File: src/rtl/pipelined_addsub.sv
// Pipelined WIDTH-bit adder/subtractor: one SLICE-bit ripple slice per stage,
// carry registered between stages, valid/ready handshake and flush.
module pipelined_addsub #(
    parameter int WIDTH = 32,
    parameter int SLICE = 8
) (
    input  logic             clk,
    input  logic             rst_n,
    input  logic             flush,
    input  logic             in_valid,
    output logic             in_ready,
    input  logic [WIDTH-1:0] a,
    input  logic [WIDTH-1:0] b,
    input  logic             cin,
    input  logic             sub,
    output logic             out_valid,
    input  logic             out_ready,
    output logic [WIDTH-1:0] sum,
    output logic             cout,
    output logic             overflow,
    output logic             zero
);

    localparam int STAGES = WIDTH / SLICE;

    logic                en;
    logic [STAGES-1:0]   v_q;
    logic [WIDTH-1:0]    r_q [STAGES];
    logic                c_q [STAGES];

    logic [WIDTH-1:0]    xs [STAGES];
    logic [WIDTH-1:0]    ys [STAGES];
    logic [WIDTH-1:0]    rs [STAGES];
    logic                cs [STAGES];

    logic [WIDTH-1:0]    r_d [STAGES];
    logic                c_d [STAGES];
    logic                ovf_d;
    logic                zero_d;

    assign en        = !out_valid || out_ready;
    assign in_ready  = en;
    assign out_valid = v_q[STAGES-1];
    assign sum       = r_q[STAGES-1];
    assign cout      = c_q[STAGES-1];

    // Stage 0 works straight from the ports; b is inverted once here.
    assign xs[0] = a;
    assign ys[0] = sub ? ~b : b;
    assign rs[0] = '0;
    assign cs[0] = sub | cin;

    generate
        if (STAGES > 1) begin : g_ops
            logic [WIDTH-1:0] x_q [STAGES-1];
            logic [WIDTH-1:0] y_q [STAGES-1];

            always_ff @(posedge clk or negedge rst_n) begin
                if (!rst_n) begin
                    for (int k = 0; k < STAGES - 1; k++) begin
                        x_q[k] <= '0;
                        y_q[k] <= '0;
                    end
                end else if (en) begin
                    x_q[0] <= xs[0];
                    y_q[0] <= ys[0];
                    for (int k = 1; k < STAGES - 1; k++) begin
                        x_q[k] <= x_q[k-1];
                        y_q[k] <= y_q[k-1];
                    end
                end
            end

            for (genvar k = 1; k < STAGES; k++) begin : g_link
                assign xs[k] = x_q[k-1];
                assign ys[k] = y_q[k-1];
                assign rs[k] = r_q[k-1];
                assign cs[k] = c_q[k-1];
            end
        end
    endgenerate

    // Ripple each stage's slice; m tracks the carry into the current bit,
    // which after the last slice is the carry into the MSB.
    always_comb begin
        logic [WIDTH-1:0] x;
        logic [WIDTH-1:0] y;
        logic [WIDTH-1:0] r;
        logic             c;
        logic             m;
        x = '0;
        y = '0;
        r = '0;
        c = 1'b0;
        m = 1'b0;
        for (int k = 0; k < STAGES; k++) begin
            x = xs[k];
            y = ys[k];
            r = rs[k];
            c = cs[k];
            for (int i = 0; i < SLICE; i++) begin
                m = c;
                r[k*SLICE+i] = x[k*SLICE+i] ^ y[k*SLICE+i] ^ c;
                c = (x[k*SLICE+i] & y[k*SLICE+i])
                  | (x[k*SLICE+i] & c)
                  | (y[k*SLICE+i] & c);
            end
            r_d[k] = r;
            c_d[k] = c;
        end
        ovf_d  = m ^ c;
        zero_d = (r == '0);
    end

    always_ff @(posedge clk or negedge rst_n) begin
        if (!rst_n) begin
            v_q      <= '0;
            overflow <= 1'b0;
            zero     <= 1'b0;
            for (int k = 0; k < STAGES; k++) begin
                r_q[k] <= '0;
                c_q[k] <= 1'b0;
            end
        end else begin
            if (flush) begin
                v_q <= '0;
            end else if (en) begin
                v_q[0] <= in_valid;
                for (int k = 1; k < STAGES; k++) begin
                    v_q[k] <= v_q[k-1];
                end
            end
            if (en) begin
                for (int k = 0; k < STAGES; k++) begin
                    r_q[k] <= r_d[k];
                    c_q[k] <= c_d[k];
                end
                overflow <= ovf_d;
                zero     <= zero_d;
            end
        end
    end

endmodule

File: config.mk
export PLATFORM = asap7
export DESIGN_NAME = pipelined_addsub
export DESIGN_NICKNAME = d
export VERILOG_FILES = /design/src/rtl/pipelined_addsub.sv
export SDC_FILE = /design/constraint.sdc
export NUM_CORES = 1
export LEC_CHECK = 0
export ABC_AREA = 1
export BUFFER_PORTS_ARGS = -buffer_cell BUFx4_ASAP7_75t_R
export CAP_MARGIN = 20
export CORE_MARGIN = 1.5
export CORE_UTILIZATION = 40
export CORNER = TC
export CTS_CLUSTER_SIZE = 28
export DETAILED_ROUTE_END_ITERATION = 16
export PLACE_DENSITY = 0.59
export SLEW_MARGIN = 20
export SYNTH_ARGS = -nofsm -noshare
export SYNTH_HDL_FRONTEND = slang
export SYNTH_SLANG_ARGS = --single-unit
File: constraint.sdc
# times in ps, capacitances in fF
create_clock -name clk -period 550 [get_ports clk]
set_clock_uncertainty 10 [all_clocks]
set_input_delay 82.5 -clock clk [delete_from_list [all_inputs] [get_ports clk]]
set_output_delay 82.5 -clock clk [all_outputs]
set_load 2 [all_outputs]
==> results.cfg, run 1 <==
[timing]
post-route-min-period_ps = 531
hold_violations = 0
layout_setup_ws_ps = 19.0
relSlewSlack = 0.273
finalCritPeriodShare = 0.965
slew_viol_final = 0
tns_ps = 0
worst_pin_slew_ps = 233
max_freq_mhz = 1880
grt_setup_unrepaired = true
setup_viol = 0

[die]
io_pins = 108
coreArea_um2 = 314
fp-row-count = 65
initial_utilization = 0.409
fp.dieW_um = 20.9
die_area_um2 = 437
fp.dieH_um = 20.9

[global_route]
grt_max_degree = 140
grtUsageTotal = 0.0675
grt_pass1_wl_mm = 3.74
grt_pass1_vias = 7081
grt_overflow = 0

[cts]
clk_path_buf_depth = 2
clk_pin_slew_ps = 20
cts_root_buffer = BUFx4
cts_tree = done
clk_latency_ps = 87
clock_sinks = 186
cts_buffers = 17
h-tree-depth = 4

[logic_synthesis]
ys_seq_elements = 186
yosys_warnings = 1
syn_inst = 803
syn_avg_cell_area_um2 = 0.160
syn_area_um2 = 128
ys_types = 21
synth-seq-area-share = 0.550

[setup_path]
reg2reg_depth = 23
crit_type = flip-flop to flip-flop
rrSetupSlack_ps = 19
cp.required_ps = 618
timing.rr.start = g_ops.x_q[24]
r2r-end = zero
cp-start-kind = flip-flop
crit_path_end_kind = flip-flop
crit_arrival_ps = 599
cp_max_fo = 2

[place]
globalplace.congestion = 0.540
dp_hpwl_mm = 1.65
io_buffers = 107
place_area_um2 = 148
dp_slack_ps = 12.4

[final_layout]
drive_gt1_frac = 0.188
fin_util = 0.490
final_cell_mix = DFFASRHQNx1 (186), TIEHIx1 (186), AO21x1 (181)
fin_nets = 1181
syn_to_final_growth_pct = 19.9
antennaDiodeCount = 0
design_area_um2 = 154

[job]
cap_violations = 0

[routing]
m4_length_um = 164
vias = 7532
finalWirelength_mm = 2.35
routed_via_density = 6.17
first_pass_iters = 4
wire_per_inst_um = 1.92
drc = 0
wl_m2_mm = 1.05
m3WireLength_mm = 1.05
antenna_left = 0
drt_iter0_drc = 270

[pwr]
power_w = 0.00118
leakagePower_nw = 92.8
ir_worst_vdd_v = 0.00230
p_per_area_nw_per_um2 = 7660

[outcome]
outcome = complete, no violations

[worst_hold_path]
hold_path_class = primary input to async pin
how the worst max path moves through the flow:
stage	from	to	cells past startpoint
2_1_floorplan	sub	r_d[71]	20
3_3_place_gp	sub	r_d[71]	19
3_5_place_dp	g_ops.x_q[24]	zero	22
4_1_cts	g_ops.x_q[24]	zero	22
5_1_grt	g_ops.x_q[24]	zero	23
6_report	g_ops.x_q[24]	zero	23
critical path: stages, from the launching register on:
cell and delay (ps):
DFFASRHQNx1 60, INVx2 14, FAx1 23, INVx1 18, FAx1 23, INVx1 17, FAx1 22, INVx1 17
FAx1 22, INVx1 17, FAx1 22, INVx1 17, FAx1 22, INVx1 19, FAx1 28, INVx1 24
FAx1 46, BUFx3 25, NAND2x1 11, NOR2x1 15, NAND2x1 14, NOR2x1 12, NAND2x1 13, OAI21x1 10
repair_timing:
| item | 4_1_cts | 5_1_grt |
|---|---|---|
| endpoints found under the setup margin | 0 | 2 |
| gates resized for setup | 0 | 2 |
| hold buffers | 1 | 0 |
| endpoints found under the hold margin | 1 | 0 |
| setup buffers | 0 | 2 |
cell usage after synthesis:
cell	n	area share
DFFASRHQNx1	186	0.55
NAND2x1	17	0.012
OR2x2	1	0.00068
OAI21x1	62	0.056
AO21x1	181	0.12
FAx1	32	0.051
BUFx4f	8	0.0073
AOI21x1	1	0.00091
NOR2x2	1	0.0011
INVx1	97	0.033
OA21x2	2	0.0016
XOR2x2	32	0.040
NOR2x1	121	0.083
BUFx2	19	0.011
AND2x2	12	0.0082
BUFx6f	1	0.0011
OR3x1	5	0.0034
INVx3	1	0.00057
BUFx3	21	0.014
AND3x1	2	0.0014
TIEHIx1	1	0.00034
per-stage QoR:
step,cells,hold WS [ps]
floorplan,988,44.3
CTS,1218,9.32
global route,1221,4.06
detailed placement,1185,46.7
global placement,1185,45.8
finish,1221,10.7
state kept, by name (all words and copies together), names as in the netlist:
name       cells
cout           1
g_ops.x_q     48
v_q            4
sum           32
g_ops.y_q     48
r_d           48
c_q            3
overflow       1
zero           1
logic make-up after synthesis:
logic type	count (synthesis)	synth area share
buf+inv	147	0.0672
flops	186	0.550
compound gates	246	0.182
fa+ha+maj	32	0.0510
other cells	1	0.000341
simple gates	159	0.109
xor+xnor	32	0.0400
area by class of cell:
type	instances	area, um^2
Timing Repair Buffer	120	12.7
Sequential cell	186	70.5
Tap cell	130	3.79
Tie cell	186	8.14
Fill cell	1660	160
Clock inverter	11	1.04
Clock buffer	21	4.13
Multi-Input combinational cell	469	49.0
Inverter	98	4.42
where the power goes:
part | internal, W | switching [W] | total (W)
Clock | 0.000165 | 0.000155 | 0.000320
Combinational | 0.000174 | 0.000163 | 0.000337
Sequential | 0.000459 | 0.0000613 | 0.000521
per-layer routing:
metal / vias to the layer above / GRT usage / share of wire
M3: 298 / 0.120 / 0.45
M6: 0 / 0 / 0
M2: 4334 / 0.170 / 0.45
M7: - / 0 / 0
M4: 74 / 0.0227 / 0.070
M5: 0 / 0.0216 / 0.037
M1: 2826 / - / -
Power figures use the tool's default switching activity.
==> run 2: changes to the inputs <==
--- a/config.mk
+++ b/config.mk
@@ -5,7 +5,6 @@
 export SDC_FILE = /design/constraint.sdc
 export NUM_CORES = 1
 export LEC_CHECK = 0
-export ABC_AREA = 1
 export BUFFER_PORTS_ARGS = -buffer_cell BUFx4_ASAP7_75t_R
 export CAP_MARGIN = 20
 export CORE_MARGIN = 1.5
==> results.cfg, run 2 <==
[final_layout]
final_cell_mix = DFFASRHQNx1 (186), TIEHIx1 (186), BUFx4 (107)
fin_nets = 1153
fillCellCount = 1618
design_area_um2 = 153
instances_no_fill = 1193
drive_gt1_frac = 0.307
antennaDiodeCount = 0
syn_to_final_growth_pct = 20.9

[setup_path]
crit_path_end_kind = flip-flop
crit_type = flip-flop to flip-flop
cp.required_ps = 607
max_stage_delay_ps = 60
worstPathCellList = INVx2 > FAx1 > INVx1 > FAx1 > INVx1 > FAx1 > INVx1 > FAx1 > INVx1 > FAx1 > INVx1 > FAx1 > INVx1 > FAx1 > INVx1 > FAx1 > AND4x1 > AND5x1 > AND5x1 > AO21x2
cp-start-kind = flip-flop
cp_max_fo = 2
crit_arrival_ps = 636
path_buf_inv = 8
critPathTopFamily = adder cells
cpMostUsedCell = FAx1
crit_slowest_cell = DFFASRHQNx1

[pwr]
power.clock.fraction = 0.273
combPwrFrac = 0.273
intPower_w = 0.000821
ir_worst_vdd_v = 0.00207
power_w = 0.00118
swShare = 0.302
p_per_area_nw_per_um2 = 7690
sequentialPowerShare = 0.453
power.switching_w = 0.000356
leakagePower_nw = 99.8

[routing]
m4_length_um = 158
routed_via_density = 6.09
finalWirelength_mm = 2.19
wl_m2_um = 951
top_layer = M5
drt_iter0_drc = 246
wire_per_inst_um = 1.83
drc = 0
first_pass_iters = 2
vias = 7261
m3WireLength_mm = 1.00
antenna_left = 0

[die]
fp.dieH_um = 20.8
die_area_um2 = 432
coreArea_um2 = 312
fp.dieW_um = 20.8
fp-row-count = 65
initial_utilization = 0.406
io_pins = 108

[cts]
clk_latency_ps = 87
cts_tree = done
clock_sinks = 186
h-tree-depth = 4
cts_root_buffer = BUFx4
cts_buffers = 17
clk_path_buf_depth = 2
clk_pin_slew_ps = 19

[timing]
finalCritPeriodShare = 1.05
post-route-min-period_ps = 579
relSlewSlack = 0.126
worst_pin_slew_ps = 280
hold_violations = 0
setup_viol = 1
layout_setup_ws_ps = -29.2
slew_viol_final = 0
max_freq_mhz = 1730
grt_setup_unrepaired = true

[logic_synthesis]
yosys_most_used_dff = DFFASRHQNx1
syn_area_um2 = 127
yosys_warnings = 1
synth.largest_area_cell = DFFASRHQNx1
yosys.area_share.simple = 0.138
synth_comb_area_leader = compound AO/OA/AOI/OAI gates
synth_area_leaders = DFFASRHQNx1 (56%), AOI21x1 (6.0%), FAx1 (5.2%)
ys_seq_elements = 186
post-synth-top-count-cell = DFFASRHQNx1
synth-compound-area-share = 0.153
syn_inst = 770
synth_fa_ha_area_frac = 0.0516
synth-seq-area-share = 0.557
ys_types = 22
synth_common_cells = DFFASRHQNx1 (186), INVx1 (90), AND2x2 (74), AOI21x1 (65), OA21x2 (61)
yosys.area_share.xor_xnor = 0.0405
syn_avg_cell_area_um2 = 0.164
synthArstFlopShare = 1.00
synthDominantCellAreaShare = 0.557

[global_route]
grt_overflow = 0
grt_pass1_wl_mm = 3.56
grtUsageTotal = 0.0638
grt_max_degree = 135
grt_pass1_vias = 6745

[place]
placed_cells = 1158
dp_hpwl_mm = 1.53
place_area_um2 = 147
io_buffers = 107
globalplace.congestion = 0.534

[outcome]
outcome = complete, but fails checks
failed_checks = setup timing

[worst_hold_path]
hold_path_class = primary input to async pin

[job]
cap_violations = 0
run 2: cell type report:
cell class,count,area [um^2],share of cell area
Clock buffer,25,4.58,0.0299
Clock inverter,7,0.642,0.00419
Inverter,91,4.13,0.0270
Multi-Input combinational cell,448,48.5,0.317
Sequential cell,186,70.5,0.461
Tap cell,130,3.79,0.0248
Tie cell,186,8.14,0.0531
Timing Repair Buffer,120,12.8,0.0836
run 2: power by group through the flow:
stage / Clock, W / Sequential (W) / Combinational, W
3_5_place_dp: 0 / 0.000543 / 0.000326
2_1_floorplan: 0 / 0.000533 / 0.000225
4_1_cts: 0.000328 / 0.000534 / 0.000327
3_3_place_gp: 0 / 0.000542 / 0.000324
6_report: 0.000322 / 0.000533 / 0.000322
5_1_grt: 0.000340 / 0.000540 / 0.000343
run 2: cell families (layout without fill, tap and decap cells):
logic type | after synthesis | count (layout)
and+or+nand+nor | 197 | 197
DFF | 186 | 186
other | 1 | 186
adders and majority gates | 32 | 32
buffers and inverters | 135 | 243
xor gates and xnor gates | 32 | 32
AOI/OAI and AO/OA | 187 | 187
run 2: repair_timing:
item                                    in CTS  in global routing
hold endpoints to repair                     8                  0
setup buffers                                0                  0
gates resized for setup                      0                  3
endpoints found under the setup margin       1                  1
hold buffers                                 2                  0
run 2: stage by stage:
step	setup TNS [ps]	util	hold slack [ps]	worst slack, ps
after global routing	-60.3	0.491	5.34	-60.3
after detailed placement	-35.3	0.472	46.5	-35.3
final	-29.2	0.491	9.59	-29.2
after global placement	-25.6	0.472	46.1	-25.6
after floorplan	-12.7	-	45.3	-12.7
after CTS	-37.1	0.489	8.15	-37.1
run 2: layer usage:
layer	GRT usage	vias to the layer above
M1	-	2710
M4	0.0198	69
M6	0	0
M7	0	-
M5	0.0200	0
M2	0.164	4187
M3	0.113	295
run 2: final timing paths:
| kind | from | end | slack (ps) | cells past startpoint |
|---|---|---|---|---|
| max | g_ops.y_q[24] | zero | -29 | 20 |
| min | rst_n | r_d[69] | 10 | 2 |
| max reg2reg | g_ops.y_q[24] | zero | -29 | 20 |
| min reg2reg | r_d[33] | r_d[1] | 40 | 1 |
| max in group asynchronous | rst_n | g_ops.x_q[87] | 337 | 3 |
| min in group clk | a[24] | g_ops.x_q[88] | 12 | 2 |
run 2: worst register-to-register path, stage delays in order (launching register included):
cell,delay [ps]
DFFASRHQNx1,60
INVx2,12
FAx1,21
INVx1,17
FAx1,24
INVx1,18
FAx1,22
INVx1,17
FAx1,22
INVx1,17
FAx1,23
INVx1,17
FAx1,22
INVx1,17
FAx1,27
INVx1,22
FAx1,54
AND4x1,35
AND5x1,41
AND5x1,41
AO21x2,18
==> run 3: changes to the inputs <==
--- a/config.mk
+++ b/config.mk
@@ -7,12 +7,14 @@
 export LEC_CHECK = 0
 export BUFFER_PORTS_ARGS = -buffer_cell BUFx4_ASAP7_75t_R
 export CAP_MARGIN = 20
+export CORE_ASPECT_RATIO = 0.9
 export CORE_MARGIN = 1.5
 export CORE_UTILIZATION = 40
 export CORNER = TC
 export CTS_CLUSTER_SIZE = 28
 export DETAILED_ROUTE_END_ITERATION = 16
 export PLACE_DENSITY = 0.59
+export RECOVER_POWER = 25
 export SLEW_MARGIN = 20
 export SYNTH_ARGS = -nofsm -noshare
 export SYNTH_HDL_FRONTEND = slang
==> results.cfg, run 3 (same netlist as run 2, synthesis figures left out) <==
[routing]
finalWirelength_mm = 2.25
first_pass_iters = 4
vias = 7303
drc = 0
wire_per_inst_um = 1.89
routed_via_density = 6.15
antenna_left = 0
drt_iter0_drc = 311

[final_layout]
antennaDiodeCount = 0
final_cell_mix = DFFASRHQNx1 (186), TIEHIx1 (186), BUFx4 (107)
drive_gt1_frac = 0.307
design_area_um2 = 152
syn_to_final_growth_pct = 20.3
fin_nets = 1154
fillCellCount = 1556

[die]
coreArea_um2 = 314
fp.dieW_um = 21.8
io_pins = 108
fp-row-count = 62
initial_utilization = 0.404
die_area_um2 = 432
fp.dieH_um = 19.9

[global_route]
grtUsageTotal = 0.0654
grt_pass1_vias = 6769
grt_max_degree = 125
grt_overflow = 0
grt_pass1_wl_mm = 3.62

[setup_path]
crit_path_end_kind = flip-flop
crit_type = flip-flop to flip-flop
cp_max_fo = 2
crit_arrival_ps = 643
cp.required_ps = 606
cp-start-kind = flip-flop

[timing]
tns_ps = -37.0
max_freq_mhz = 1700
grt_setup_unrepaired = true
setup_viol = 1
layout_setup_ws_ps = -37.0
hold_ws_ps = 10.3
slew_viol_final = 0
hold_violations = 0
finalCritPeriodShare = 1.07
post-route-min-period_ps = 587
relSlewSlack = 0.221
worst_pin_slew_ps = 249

[pwr]
leakagePower_nw = 98.0
power_w = 0.00117
ir_worst_vdd_v = 0.00315
p_per_area_nw_per_um2 = 7710

[cts]
cts_tree = done
h-tree-depth = 4
cts_root_buffer = BUFx4
clk_pin_slew_ps = 21
clock_sinks = 186
clk_path_buf_depth = 2
postCtsSetupBuffers = 0
clk_latency_ps = 88
cts_buffers = 17

[place]
dp_slack_ps = -39.0
globalplace.congestion = 0.533
dp_hpwl_mm = 1.59
io_buffers = 107
place_area_um2 = 147

[worst_hold_path]
hold_path_class = primary input to flip-flop

[outcome]
failed_checks = setup timing
outcome = complete, but fails checks

[job]
cap_violations = 0
-- run 3: routing by layer --
| layer | global-route usage | up-vias | part of all wire | routed length [um] |
|---|---|---|---|---|
| M4 | 0.0275 | 74 | 0.087 | 195 |
| M6 | 0 | 0 | 0 | 0 |
| M5 | 0.0189 | 0 | 0.037 | 84 |
| M3 | 0.111 | 312 | 0.44 | 989 |
| M2 | 0.167 | 4205 | 0.44 | 979 |
| M1 | - | 2712 | - | - |
| M7 | 0 | - | 0 | 0 |
-- run 3: stage by stage --
stage	utilization	cells
finish	0.486	1188
global route	0.486	1188
CTS	0.486	1186
detailed placement	0.469	1153
global placement	0.469	1153
floorplan	-	955
-- run 3: path summary, 6_finish.rpt --
check / from / endpoint / slack, ps / cells after the start
setup / recovery: g_ops.x_q[24] / zero / -37 / 20
hold / removal: a[13] / g_ops.x_q[77] / 10 / 2
setup reg to reg: g_ops.x_q[24] / zero / -37 / 20
hold reg to reg: r_d[67] / r_d[35] / 41 / 1
max in group asynchronous: rst_n / c_q[3] / 305 / 3
min in group asynchronous: rst_n / sum[25] / 27 / 2
-- run 3: layout make-up --
| type | count | area (um^2) | area share |
|---|---|---|---|
| flip-flops and latches | 186 | 70.5 | 0.463 |
| multi-input cells | 448 | 48.5 | 0.318 |
| repair buffers | 121 | 12.3 | 0.0808 |
| tie cells | 186 | 8.14 | 0.0534 |
| clock buffers | 25 | 4.52 | 0.0297 |
| inverters | 91 | 4.13 | 0.0271 |
| well taps | 124 | 3.62 | 0.0237 |
| clock inverters | 7 | 0.671 | 0.00440 |
-- run 3: report_power, final --
group | internal (W) | switching [W]
clock | 0.000172 | 0.000146
sequential | 0.000474 | 0.0000599
combinational | 0.000172 | 0.000150
-- run 3: repair_timing --
item	in CTS	in global routing
endpoints found under the setup margin	1	2
gates resized for setup	1	2
hold endpoints to repair	4	32
hold buffers	1	1
-- run 3: worst max-delay path, stage by stage (launching register included) --
cell and delay [ps]:
DFFASRHQNx1 59, INVx2 13, FAx1 23, INVx1 18
FAx1 23, INVx1 18, FAx1 23, INVx1 17
FAx1 23, INVx1 17, FAx1 23, INVx1 17
FAx1 22, INVx1 17, FAx1 27, INVx1 22
FAx1 53, AND4x1 36, AND5x1 42, AND5x1 41
AO21x2 19
